## config.mk

```make
export PLATFORM = ihp-sg13g2
export DESIGN_NAME = multicycle_control
export DESIGN_NICKNAME = d
export VERILOG_FILES = /design/src/rtl/multicycle_control.sv
export SDC_FILE = /design/constraint.sdc
export NUM_CORES = 1
export LEC_CHECK = 0
export ABC_AREA = 1
export BUFFER_PORTS_ARGS = -buffer_cell sg13g2_buf_2
export CAP_MARGIN = 20
export CELL_PAD_IN_SITES_DETAIL_PLACEMENT = 0
export CELL_PAD_IN_SITES_GLOBAL_PLACEMENT = 1
export CORE_AREA = 20 20 107 110
export DETAILED_ROUTE_END_ITERATION = 8
export DIE_AREA = 0 0 127 130
export HOLD_SLACK_MARGIN = 0.05
export PLACE_DENSITY_LB_ADDON = 0.25
export SLEW_MARGIN = 20
export SYNTH_ARGS = -nofsm -noshare
export SYNTH_HDL_FRONTEND = slang
export SYNTH_SLANG_ARGS = --single-unit
```

## constraint.sdc

```tcl
create_clock -name clk -period 3.8 [get_ports clk]
set_input_delay 0.76 -clock clk [delete_from_list [all_inputs] [get_ports clk]]
set_output_delay 0.76 -clock clk [all_outputs]
set_load 0.005 [all_outputs]
```

## src/rtl/multicycle_control.sv

```systemverilog
// Multi-cycle LEGv8 control: FETCH/DECODE/EXEC/MEM/WB/BRANCH sequencer with memory timeout,
// sticky illegal/fault flags and a retired-instruction counter. Outputs are Moore except pc_branch.
module multicycle_control #(
    parameter int OP_WIDTH    = 11,
    parameter int CNT_WIDTH   = 16,
    parameter int MEM_TIMEOUT = 15
) (
    input  logic                 clk,
    input  logic                 reset,
    input  logic [OP_WIDTH-1:0]  op,
    input  logic                 zero,
    input  logic                 mem_ready,
    output logic                 ir_write,
    output logic                 pc_inc,
    output logic                 pc_branch,
    output logic [1:0]           ALUOp,
    output logic                 ALUSrc,
    output logic                 Branch,
    output logic                 UncondBranch,
    output logic                 MemRead,
    output logic                 MemWrite,
    output logic                 RegWrite,
    output logic                 MemtoReg,
    output logic                 illegal,
    output logic                 mem_fault,
    output logic [2:0]           state,
    output logic [CNT_WIDTH-1:0] retired
);

    typedef enum logic [2:0] {
        S_FETCH  = 3'd0,
        S_DECODE = 3'd1,
        S_EXEC   = 3'd2,
        S_MEM    = 3'd3,
        S_WB     = 3'd4,
        S_BRANCH = 3'd5,
        S_TRAP   = 3'd6
    } state_t;

    typedef enum logic [2:0] {
        C_NONE = 3'd0,
        C_R    = 3'd1,
        C_LDUR = 3'd2,
        C_STUR = 3'd3,
        C_CBZ  = 3'd4,
        C_B    = 3'd5,
        C_ILL  = 3'd6
    } class_t;

    localparam logic [7:0] L_TIMEOUT = 8'(MEM_TIMEOUT);

    state_t               r_state;
    class_t               r_class;
    logic [7:0]           r_wait;
    logic                 r_illegal;
    logic                 r_fault;
    logic [CNT_WIDTH-1:0] r_retired;

    state_t     w_next;
    class_t     w_dec_class;
    logic [10:0] w_op11;
    logic [7:0] w_wait_nxt;
    logic       w_retire;
    logic       w_set_ill;
    logic       w_set_fault;
    logic       w_wait_clr;
    logic       w_wait_inc;

    logic       w_ir_write;
    logic       w_pc_inc;
    logic       w_pc_branch;
    logic [1:0] w_aluop;
    logic       w_alusrc;
    logic       w_branch;
    logic       w_uncond;
    logic       w_memread;
    logic       w_memwrite;
    logic       w_regwrite;
    logic       w_memtoreg;

    assign w_op11     = op[OP_WIDTH-1 -: 11];
    assign w_wait_nxt = r_wait + 8'd1;

    always_comb begin
        w_dec_class = C_ILL;
        casez (w_op11)
            11'b10001011000,
            11'b11001011000,
            11'b10001010000,
            11'b10101010000: w_dec_class = C_R;
            11'b11111000010: w_dec_class = C_LDUR;
            11'b11111000000: w_dec_class = C_STUR;
            11'b10110100???: w_dec_class = C_CBZ;
            11'b000101?????: w_dec_class = C_B;
            default:         w_dec_class = C_ILL;
        endcase
    end

    always_comb begin
        w_next      = r_state;
        w_retire    = 1'b0;
        w_set_ill   = 1'b0;
        w_set_fault = 1'b0;
        w_wait_clr  = 1'b0;
        w_wait_inc  = 1'b0;
        w_ir_write  = 1'b0;
        w_pc_inc    = 1'b0;
        w_pc_branch = 1'b0;
        w_aluop     = 2'b00;
        w_alusrc    = 1'b0;
        w_branch    = 1'b0;
        w_uncond    = 1'b0;
        w_memread   = 1'b0;
        w_memwrite  = 1'b0;
        w_regwrite  = 1'b0;
        w_memtoreg  = 1'b0;
        case (r_state)
            S_FETCH: begin
                w_ir_write = 1'b1;
                w_pc_inc   = 1'b1;
                w_next     = S_DECODE;
            end
            S_DECODE: begin
                case (w_dec_class)
                    C_R, C_LDUR, C_STUR: w_next = S_EXEC;
                    C_CBZ, C_B:          w_next = S_BRANCH;
                    default: begin
                        w_next    = S_TRAP;
                        w_set_ill = 1'b1;
                    end
                endcase
            end
            S_EXEC: begin
                if (r_class == C_R) begin
                    w_aluop = 2'b10;
                    w_next  = S_WB;
                end else begin
                    w_alusrc   = 1'b1;
                    w_wait_clr = 1'b1;
                    w_next     = S_MEM;
                end
            end
            S_MEM: begin
                w_alusrc   = 1'b1;
                w_memread  = (r_class == C_LDUR);
                w_memwrite = (r_class == C_STUR);
                // A completion on the last allowed cycle beats the timeout.
                if (mem_ready) begin
                    if (r_class == C_LDUR) begin
                        w_next = S_WB;
                    end else begin
                        w_next   = S_FETCH;
                        w_retire = 1'b1;
                    end
                end else if (w_wait_nxt == L_TIMEOUT) begin
                    w_next      = S_TRAP;
                    w_set_fault = 1'b1;
                end else begin
                    w_wait_inc = 1'b1;
                end
            end
            S_WB: begin
                w_regwrite = 1'b1;
                w_memtoreg = (r_class == C_LDUR);
                w_next     = S_FETCH;
                w_retire   = 1'b1;
            end
            S_BRANCH: begin
                if (r_class == C_CBZ) begin
                    w_branch    = 1'b1;
                    w_aluop     = 2'b01;
                    w_pc_branch = zero;
                end else begin
                    w_uncond    = 1'b1;
                    w_pc_branch = 1'b1;
                end
                w_next   = S_FETCH;
                w_retire = 1'b1;
            end
            S_TRAP: begin
                w_next = S_TRAP;
            end
            default: begin
                w_next = S_FETCH;
            end
        endcase
    end

    always_ff @(posedge clk or posedge reset) begin
        if (reset) begin
            r_state   <= S_FETCH;
            r_class   <= C_NONE;
            r_wait    <= 8'd0;
            r_illegal <= 1'b0;
            r_fault   <= 1'b0;
            r_retired <= '0;
        end else begin
            r_state <= w_next;
            if (r_state == S_DECODE) begin
                r_class <= w_dec_class;
            end
            if (w_wait_clr) begin
                r_wait <= 8'd0;
            end else if (w_wait_inc) begin
                r_wait <= w_wait_nxt;
            end
            if (w_set_ill) begin
                r_illegal <= 1'b1;
            end
            if (w_set_fault) begin
                r_fault <= 1'b1;
            end
            if (w_retire) begin
                r_retired <= r_retired + 1'b1;
            end
        end
    end

    // The state register already reads FETCH during reset, so outputs are masked explicitly.
    assign ir_write     = w_ir_write  & ~reset;
    assign pc_inc       = w_pc_inc    & ~reset;
    assign pc_branch    = w_pc_branch & ~reset;
    assign ALUOp        = reset ? 2'b00 : w_aluop;
    assign ALUSrc       = w_alusrc    & ~reset;
    assign Branch       = w_branch    & ~reset;
    assign UncondBranch = w_uncond    & ~reset;
    assign MemRead      = w_memread   & ~reset;
    assign MemWrite     = w_memwrite  & ~reset;
    assign RegWrite     = w_regwrite  & ~reset;
    assign MemtoReg     = w_memtoreg  & ~reset;
    assign illegal      = r_illegal   & ~reset;
    assign mem_fault    = r_fault     & ~reset;
    assign state        = reset ? 3'd0 : r_state;
    assign retired      = reset ? '0 : r_retired;

endmodule

```

==> metrics.md, run 1 <==
| Metric | Value |
|---|---|
| Ratio of cells with drive above 1 in the final layout | 0.244 |
| Mux share of post-synthesis cell area | 0 |
| Gr busiest metal | Metal2 |
| Post-route setup slack | 1.60 ns |
| Core footprint | 7510 um2 |
| Routed wire length | 6.28 mm |
| N_taps | 0 |
| Fillers | 449 |
| Total number of vias | 1623 |
| RSZ-0062 raised after global routing | false |
| Synthesized instance count | 235 |
| Vias in the first global route | 1614 |
| Outcome | completed |
| Largest net degree at the start of global routing | 9 |
| Die ar. | 16500 um2 |
| Dpl cell area | 3780 um2 |
| HP Class | register to register |
| Crit Path Max Fanout | 7 |
| Slew @ Worst Pin | 0.337 ns |
| Setup bufs post-CTS | 0 |
| HPWL after DPL | 5.09 mm |
| H-tree levels | 3 |
| Setup CP Type | input pin to output port |
| Lkg Pwr | 0.242 uW |
| Metal4 Use GR | 0 |
| Slew Limit Headroom | 0.866 |
| # DRC | 0 |
| Post-CTS sizing | 0 |
| Clock Latency Late Sink | 0.22 ns |
| CTS Buf Count | 9 |
| Ys Warns | 1 |
| Final TNS setup | 0 ns |
| Main combinational cell family by area after synthesis | simple AND/OR/NAND/NOR gates |
| Crit path launch type | input pin |
| Crit end category | output port |
| Hold path start | r_fault |
| Initial core utilization | 0.442 |
| RD Place Congestion | 0.506 |
| Die height | 130 um |
| Global-route wire length before repair | 9.78 mm |
| DR pass1 iterations | 4 |
| Final cycle utilization of the critical path | 0.580 |
| Pwr Density | 255 nW/um2 |
| Max-Cap Viols | 0 |
| WP data required | 3.04 ns |
| CTS root buffer | buf_4 |
| N_diodes | 0 |
| Vias/cell | 5.50 |
| Final setup vio count | 0 |
| Final slew viol count | 0 |
| Metal3 usage | 0.0870 |
| Syn-to-layout area delta | 17.7% |
| Post-route cell area | 3910 um2 |
| Total GRT Usage | 0.0553 |
| Initial DRC Count | 74 |
| GRT overflow | 0 |
| R2R Path Start | r_wait[3] |
| Max IR drop VDD | 1.98 mV |
| Pre-CTS setup slack | 1.59 ns |
| Minimum hold slack | 0.284 ns |
| # IOs | 48 |
| Clk_skew | 0.00364 ns |
| Die width | 127 um |
| Metal2 Use GR | 0.140 |
| Yosys cell types | 26 |
| Post-CTS Hold Fix Bufs | 0 |
| Fin. Hold Viols | 0 |
| Std cell rows | 23 |
| XOR/XNOR Fraction of Synth Area | 0.0612 |
| Syn avg cell area | 14.1 um2 |
| FF-to-FF End | r_wait[5] |
| Max-fanout violation count | 0 |
| Post-synthesis cell area | 3320 um2 |
| Reg2Reg Setup Slack | 2.35 ns |
| Number of port buffers | 47 |
| Min-Delay Endpoint | r_fault |
| Clock Pin Slew Worst Setup and Hold Paths | 0.04 ns |
| Simple logic cell fraction of the synthesized area | 0.313 |
| Nets | 312 |
| Bufs on Longest Clock Path | 2 |
| Sink Count | 32 |
| Sequential element share of the synthesized area | 0.472 |
| Worst R2R Path Depth | 12 |
| Post-DR wirelength/cell | 21.3 um |
| Hold path depth | 2 |
| TritonCTS clock tree | done |
| Min Clock Period, post-route | 2.20 ns |
| Initial antenna violation count | 0 |
| #FFs+latches synth | 32 |
| Syn_nets | 250 |
| Post-synthesis compound-gate area fraction | 0.0705 |
| ANT nets after route | 0 |
| Fmax | 454 MHz |
| Critical Path AT | 1.44 ns |
==> where the power goes <==
group | total, uW | internal, uW | switching (uW)
logic | 248 | 101 | 148
clock network | 161 | 86.2 | 74.5
registers | 586 | 549 | 36.9
==> through the flow <==
stage / cells / power (uW) / util
6_report: 295 / 995 / 0.520
5_1_grt: 295 / 1050 / 0.520
4_1_cts: 295 / 1000 / 0.520
3_5_place_dp: 286 / 842 / 0.503
3_3_place_gp: 286 / 842 / 0.503
2_1_floorplan: 235 / 754 / -
==> layer usage <==
| metal | share of wire | wire [um] |
|---|---|---|
| Metal4 | 0.0067 | 42 |
| Metal5 | 0 | 0 |
| Metal2 | 0.56 | 3530 |
| Metal3 | 0.43 | 2720 |
==> worst max-delay path, cell delays in order <==
cell	delay (ns)
buf_2	0.08
buf_1	0.11
inv_1	0.16
nand2_1	0.10
nor4_1	0.11
buf_2	0.11
==> state kept, by name, indices dropped and copies added, names as in the netlist <==
name,flops
r_fault,1
r_illegal,1
r_class,3
r_retired,16
r_state,3
r_wait,8
==> layout by cell type (no fill, tap or decap), types with 4 or more instances in the layout <==
cell / instances
xnor2_1: 13
buf_2: 47
buf_1: 9
nand3_1: 11
buf_4: 9
nand2_2: 6
inv_1: 39
nor3_1: 10
nor4_1: 4
nor2_1: 35
a21oi_1: 9
nand4_1: 4
o21ai_1: 14
nand2_1: 21
nor2b_1: 11
dfrbpq_1: 32
nand2b_1: 4
==> area by class of cell <==
class / instances / area [um2] / area share
clock buffer: 9 / 131 / 0.0334
inverter: 42 / 241 / 0.0618
multi-input combinational: 156 / 1480 / 0.378
sequential: 32 / 1570 / 0.401
timing repair buffer: 56 / 492 / 0.126
==> how the worst max path moves through the flow <==
stage / depth (start not counted) / start / to / slack [ns]
6_report: 6 / reset / MemWrite / 1.60
5_1_grt: 6 / reset / MemWrite / 1.50
4_1_cts: 6 / reset / MemWrite / 1.58
3_5_place_dp: 6 / reset / MemWrite / 1.59
3_3_place_gp: 6 / reset / MemWrite / 1.60
2_1_floorplan: 4 / reset / MemWrite / 1.36
==> logic make-up (layout without fill, tap and decap cells) <==
logic type / count (synthesis) / after routing
compound gates: 25 / 25
xor+xnor: 14 / 14
buf+inv: 47 / 107
flops: 32 / 32
simple gates: 117 / 117
==> cell usage after synthesis <==
cell type / instances / share of area
xor2_1: 1 / 0.0044
nand4_1: 4 / 0.013
nor4_1: 4 / 0.013
nand2_1: 21 / 0.046
inv_2: 1 / 0.0022
buf_1: 5 / 0.011
a21oi_2: 1 / 0.0044
and2_1: 1 / 0.0027
nand3b_1: 1 / 0.0038
nor4_2: 1 / 0.0066
nor2b_1: 11 / 0.030
nor3_2: 3 / 0.015
and3_1: 3 / 0.011
nor2_1: 35 / 0.077
xnor2_1: 13 / 0.057
inv_4: 2 / 0.0066
nand2_2: 6 / 0.020
a21oi_1: 9 / 0.025
dfrbpq_1: 32 / 0.47
nor2_2: 2 / 0.0066
o21ai_1: 14 / 0.038
nand3_1: 11 / 0.030
a22oi_1: 1 / 0.0033
nand2b_1: 4 / 0.011
nor3_1: 10 / 0.027
inv_1: 39 / 0.064
(Power assumes the default switching activity.)
==> run 2, diff against run 1 <==
Settings changed: CORE_AREA 20 20 107 110 to 20 20 116 119, DIE_AREA 0 0 127 130 to 0 0 136 139.
Clock period 3.8 ns to 2 ns, I/O delays scaled along.
==> metrics.md, run 2 (synthesized netlist as in run 1, its figures left out) <==
| Metric | Value |
|---|---|
| Commonest non-fill, non-tap cells in the layout | buf_2, inv_1, nor2_1, dfrbpq_1, nand2_1 |
| N_diodes | 0 |
| Ratio of cells with drive above 1 in the final layout | 0.245 |
| Total GRT Usage | 0.0497 |
| Crit end category | output port |
| Cell Count Post-Placement | 285 |
| Pint | 1400 uW |
| Total number of vias | 1623 |
| Outcome | completed |
| CP delay by family, top | buffers and inverters |
| WP data required | 1.60 ns |
| Nets | 311 |
| Setup bufs post-CTS | 0 |
| Critical Path AT | 1.14 ns |
| Slew Limit Headroom | 0.870 |
| Number of port buffers | 47 |
| H-tree levels | 3 |
| Sequential power share | 0.586 |
| Final setup vio count | 0 |
| Pwr Density | 487 nW/um2 |
| HP Class | register to register |
| Die width | 136 um |
| ANT nets after route | 0 |
| Global-route wire length before repair | 10.1 mm |
| Max-fanout violation count | 0 |
| Largest regs | r_retired: 16 flops, r_wait: 8 flops |
| Largest net degree at the start of global routing | 9 |
| Fmax | 651 MHz |
| Fin. Hold Viols | 0 |
| Max IR drop VDD | 8.12 mV |
| Lkg Pwr | 0.332 uW |
| Min Clock Period, post-route | 1.54 ns |
| Bufs on Longest Clock Path | 2 |
| Initial antenna violation count | 0 |
| Syn-to-layout area delta | 17.4% |
| Post-CTS Hold Fix Bufs | 0 |
| Initial DRC Count | 57 |
| Logic pwr share | 0.249 |
| Std cell rows | 25 |
| Vias in the first global route | 1684 |
| Crit Path Max Fanout | 7 |
| Clock Pin Slew Worst Setup and Hold Paths | 0.04 ns |
| Die ar. | 18900 um2 |
| Commonest non-fill, non-tap cell in the layout | buf_2 |
| Final TNS setup | 0 ns |
| Core footprint | 9030 um2 |
| Clk_skew | 0.00562 ns |
| Clk pwr share | 0.165 |
| Sw Ratio | 0.263 |
| HPWL after DPL | 5.29 mm |
| Slowest stage cell on the critical path | dfrbpq_1 |
| Final slew viol count | 0 |
| Cell Count, Final, Fillers Out | 294 |
| CTS Buf Count | 9 |
| Biggest register | r_retired |
| DR WL Metal4 | 18 um |
| Routed wire length | 6.44 mm |
| # DRC | 0 |
| RSZ-0062 raised after global routing | false |
| Crit path launch type | register |
| RD Place Congestion | 0.492 |
| Die height | 139 um |
| Max-Cap Viols | 0 |
| Final cycle utilization of the critical path | 0.768 |
| Slew @ Worst Pin | 0.326 ns |
| DR pass1 iterations | 4 |
| GRT overflow | 0 |
| N_taps | 0 |
| CP max stage delay | 0.23 ns |
| Buf/Inv on CP | 3 |
| Max reg flops | 16 |
| Post-DR wirelength/cell | 21.9 um |
| Vias/cell | 5.52 |
| Fillers | 593 |
| TritonCTS clock tree | done |
| Initial core utilization | 0.368 |
| # IOs | 48 |
| Clock Latency Late Sink | 0.23 ns |
| Sink Count | 32 |
| Wire length on Metal3 | 2.80 mm |
| CP cell instances | inv_4, nor3_1, nor2b_1, inv_1, a21oi_1, buf_2 |
| Sw Pwr | 499 uW |
| Routed Metal2 length | 3.62 mm |
| CTS root buffer | buf_4 |
| Post-CTS sizing | 0 |
| Setup CP Type | register to output port |
-- run 2: changes by cell type in the layout (fill, tap and decap cells not counted) --
| cell | before | now |
|---|---|---|
| buf_1 | 9 | 8 |
-- run 2: through the flow --
| stage | total power [uW] | utilization | worst slack (ns) | hold slack (ns) | instance area, um2 |
|---|---|---|---|---|---|
| after floorplan | 1430 | - | 0.276 | 0.260 | 3320 |
| after global placement | 1600 | 0.417 | 0.560 | 0.271 | 3770 |
| after detailed placement | 1600 | 0.417 | 0.524 | 0.275 | 3770 |
| after CTS | 1920 | 0.432 | 0.423 | 0.289 | 3900 |
| after global routing | 2010 | 0.432 | 0.331 | 0.302 | 3900 |
| final | 1900 | 0.432 | 0.464 | 0.282 | 3900 |
-- run 2: power by group through the flow --
| stage | Clock [uW] | Sequential, uW | Combinational (uW) |
|---|---|---|---|
| after floorplan | 0 | 1110 | 324 |
| after CTS | 323 | 1110 | 484 |
| after detailed placement | 0 | 1120 | 480 |
| after global placement | 0 | 1120 | 483 |
| after global routing | 348 | 1120 | 542 |
| final | 314 | 1110 | 472 |
-- run 2: final timing paths --
| path | start | end | slack (ns) | cells past startpoint |
|---|---|---|---|---|
| min reg2reg | r_retired[8] | r_retired[8] | 0.28 | 1 |
| min in group asynchronous | reset | r_illegal | 0.57 | 2 |
| max in group asynchronous | reset | r_retired[11] | 0.86 | 4 |
| max | r_state[1] | ALUSrc | 0.46 | 6 |
| max reg2reg | r_wait[2] | r_wait[7] | 0.58 | 12 |
| min | r_retired[8] | r_retired[8] | 0.28 | 1 |
-- run 2: final cells by class --
type                       count  area (um2)  area share
multi-input combinational    156        1480       0.378
clock buffer                   9         131      0.0335
timing repair buffer          55         484       0.124
sequential                    32        1570       0.402
inverter                      42         241      0.0619
-- run 2: worst register-to-register path: stages, from the launching register on --
cell	delay, ns
dfrbpq_1	0.20
nand2_1	0.09
nor2_2	0.10
nand2_2	0.09
nor2_2	0.08
nand2_1	0.07
xor2_1	0.16
nand2_1	0.12
nand2_2	0.10
nand2_2	0.10
inv_1	0.08
nand2_1	0.06
o21ai_1	0.04
-- run 2: layer usage --
layer,up-vias,global-route usage,share of wire
Metal1,894,-,-
Metal2,720,0.126,0.56
Metal3,9,0.0776,0.43
Metal4,0,0,0.0028
Metal5,-,0,0
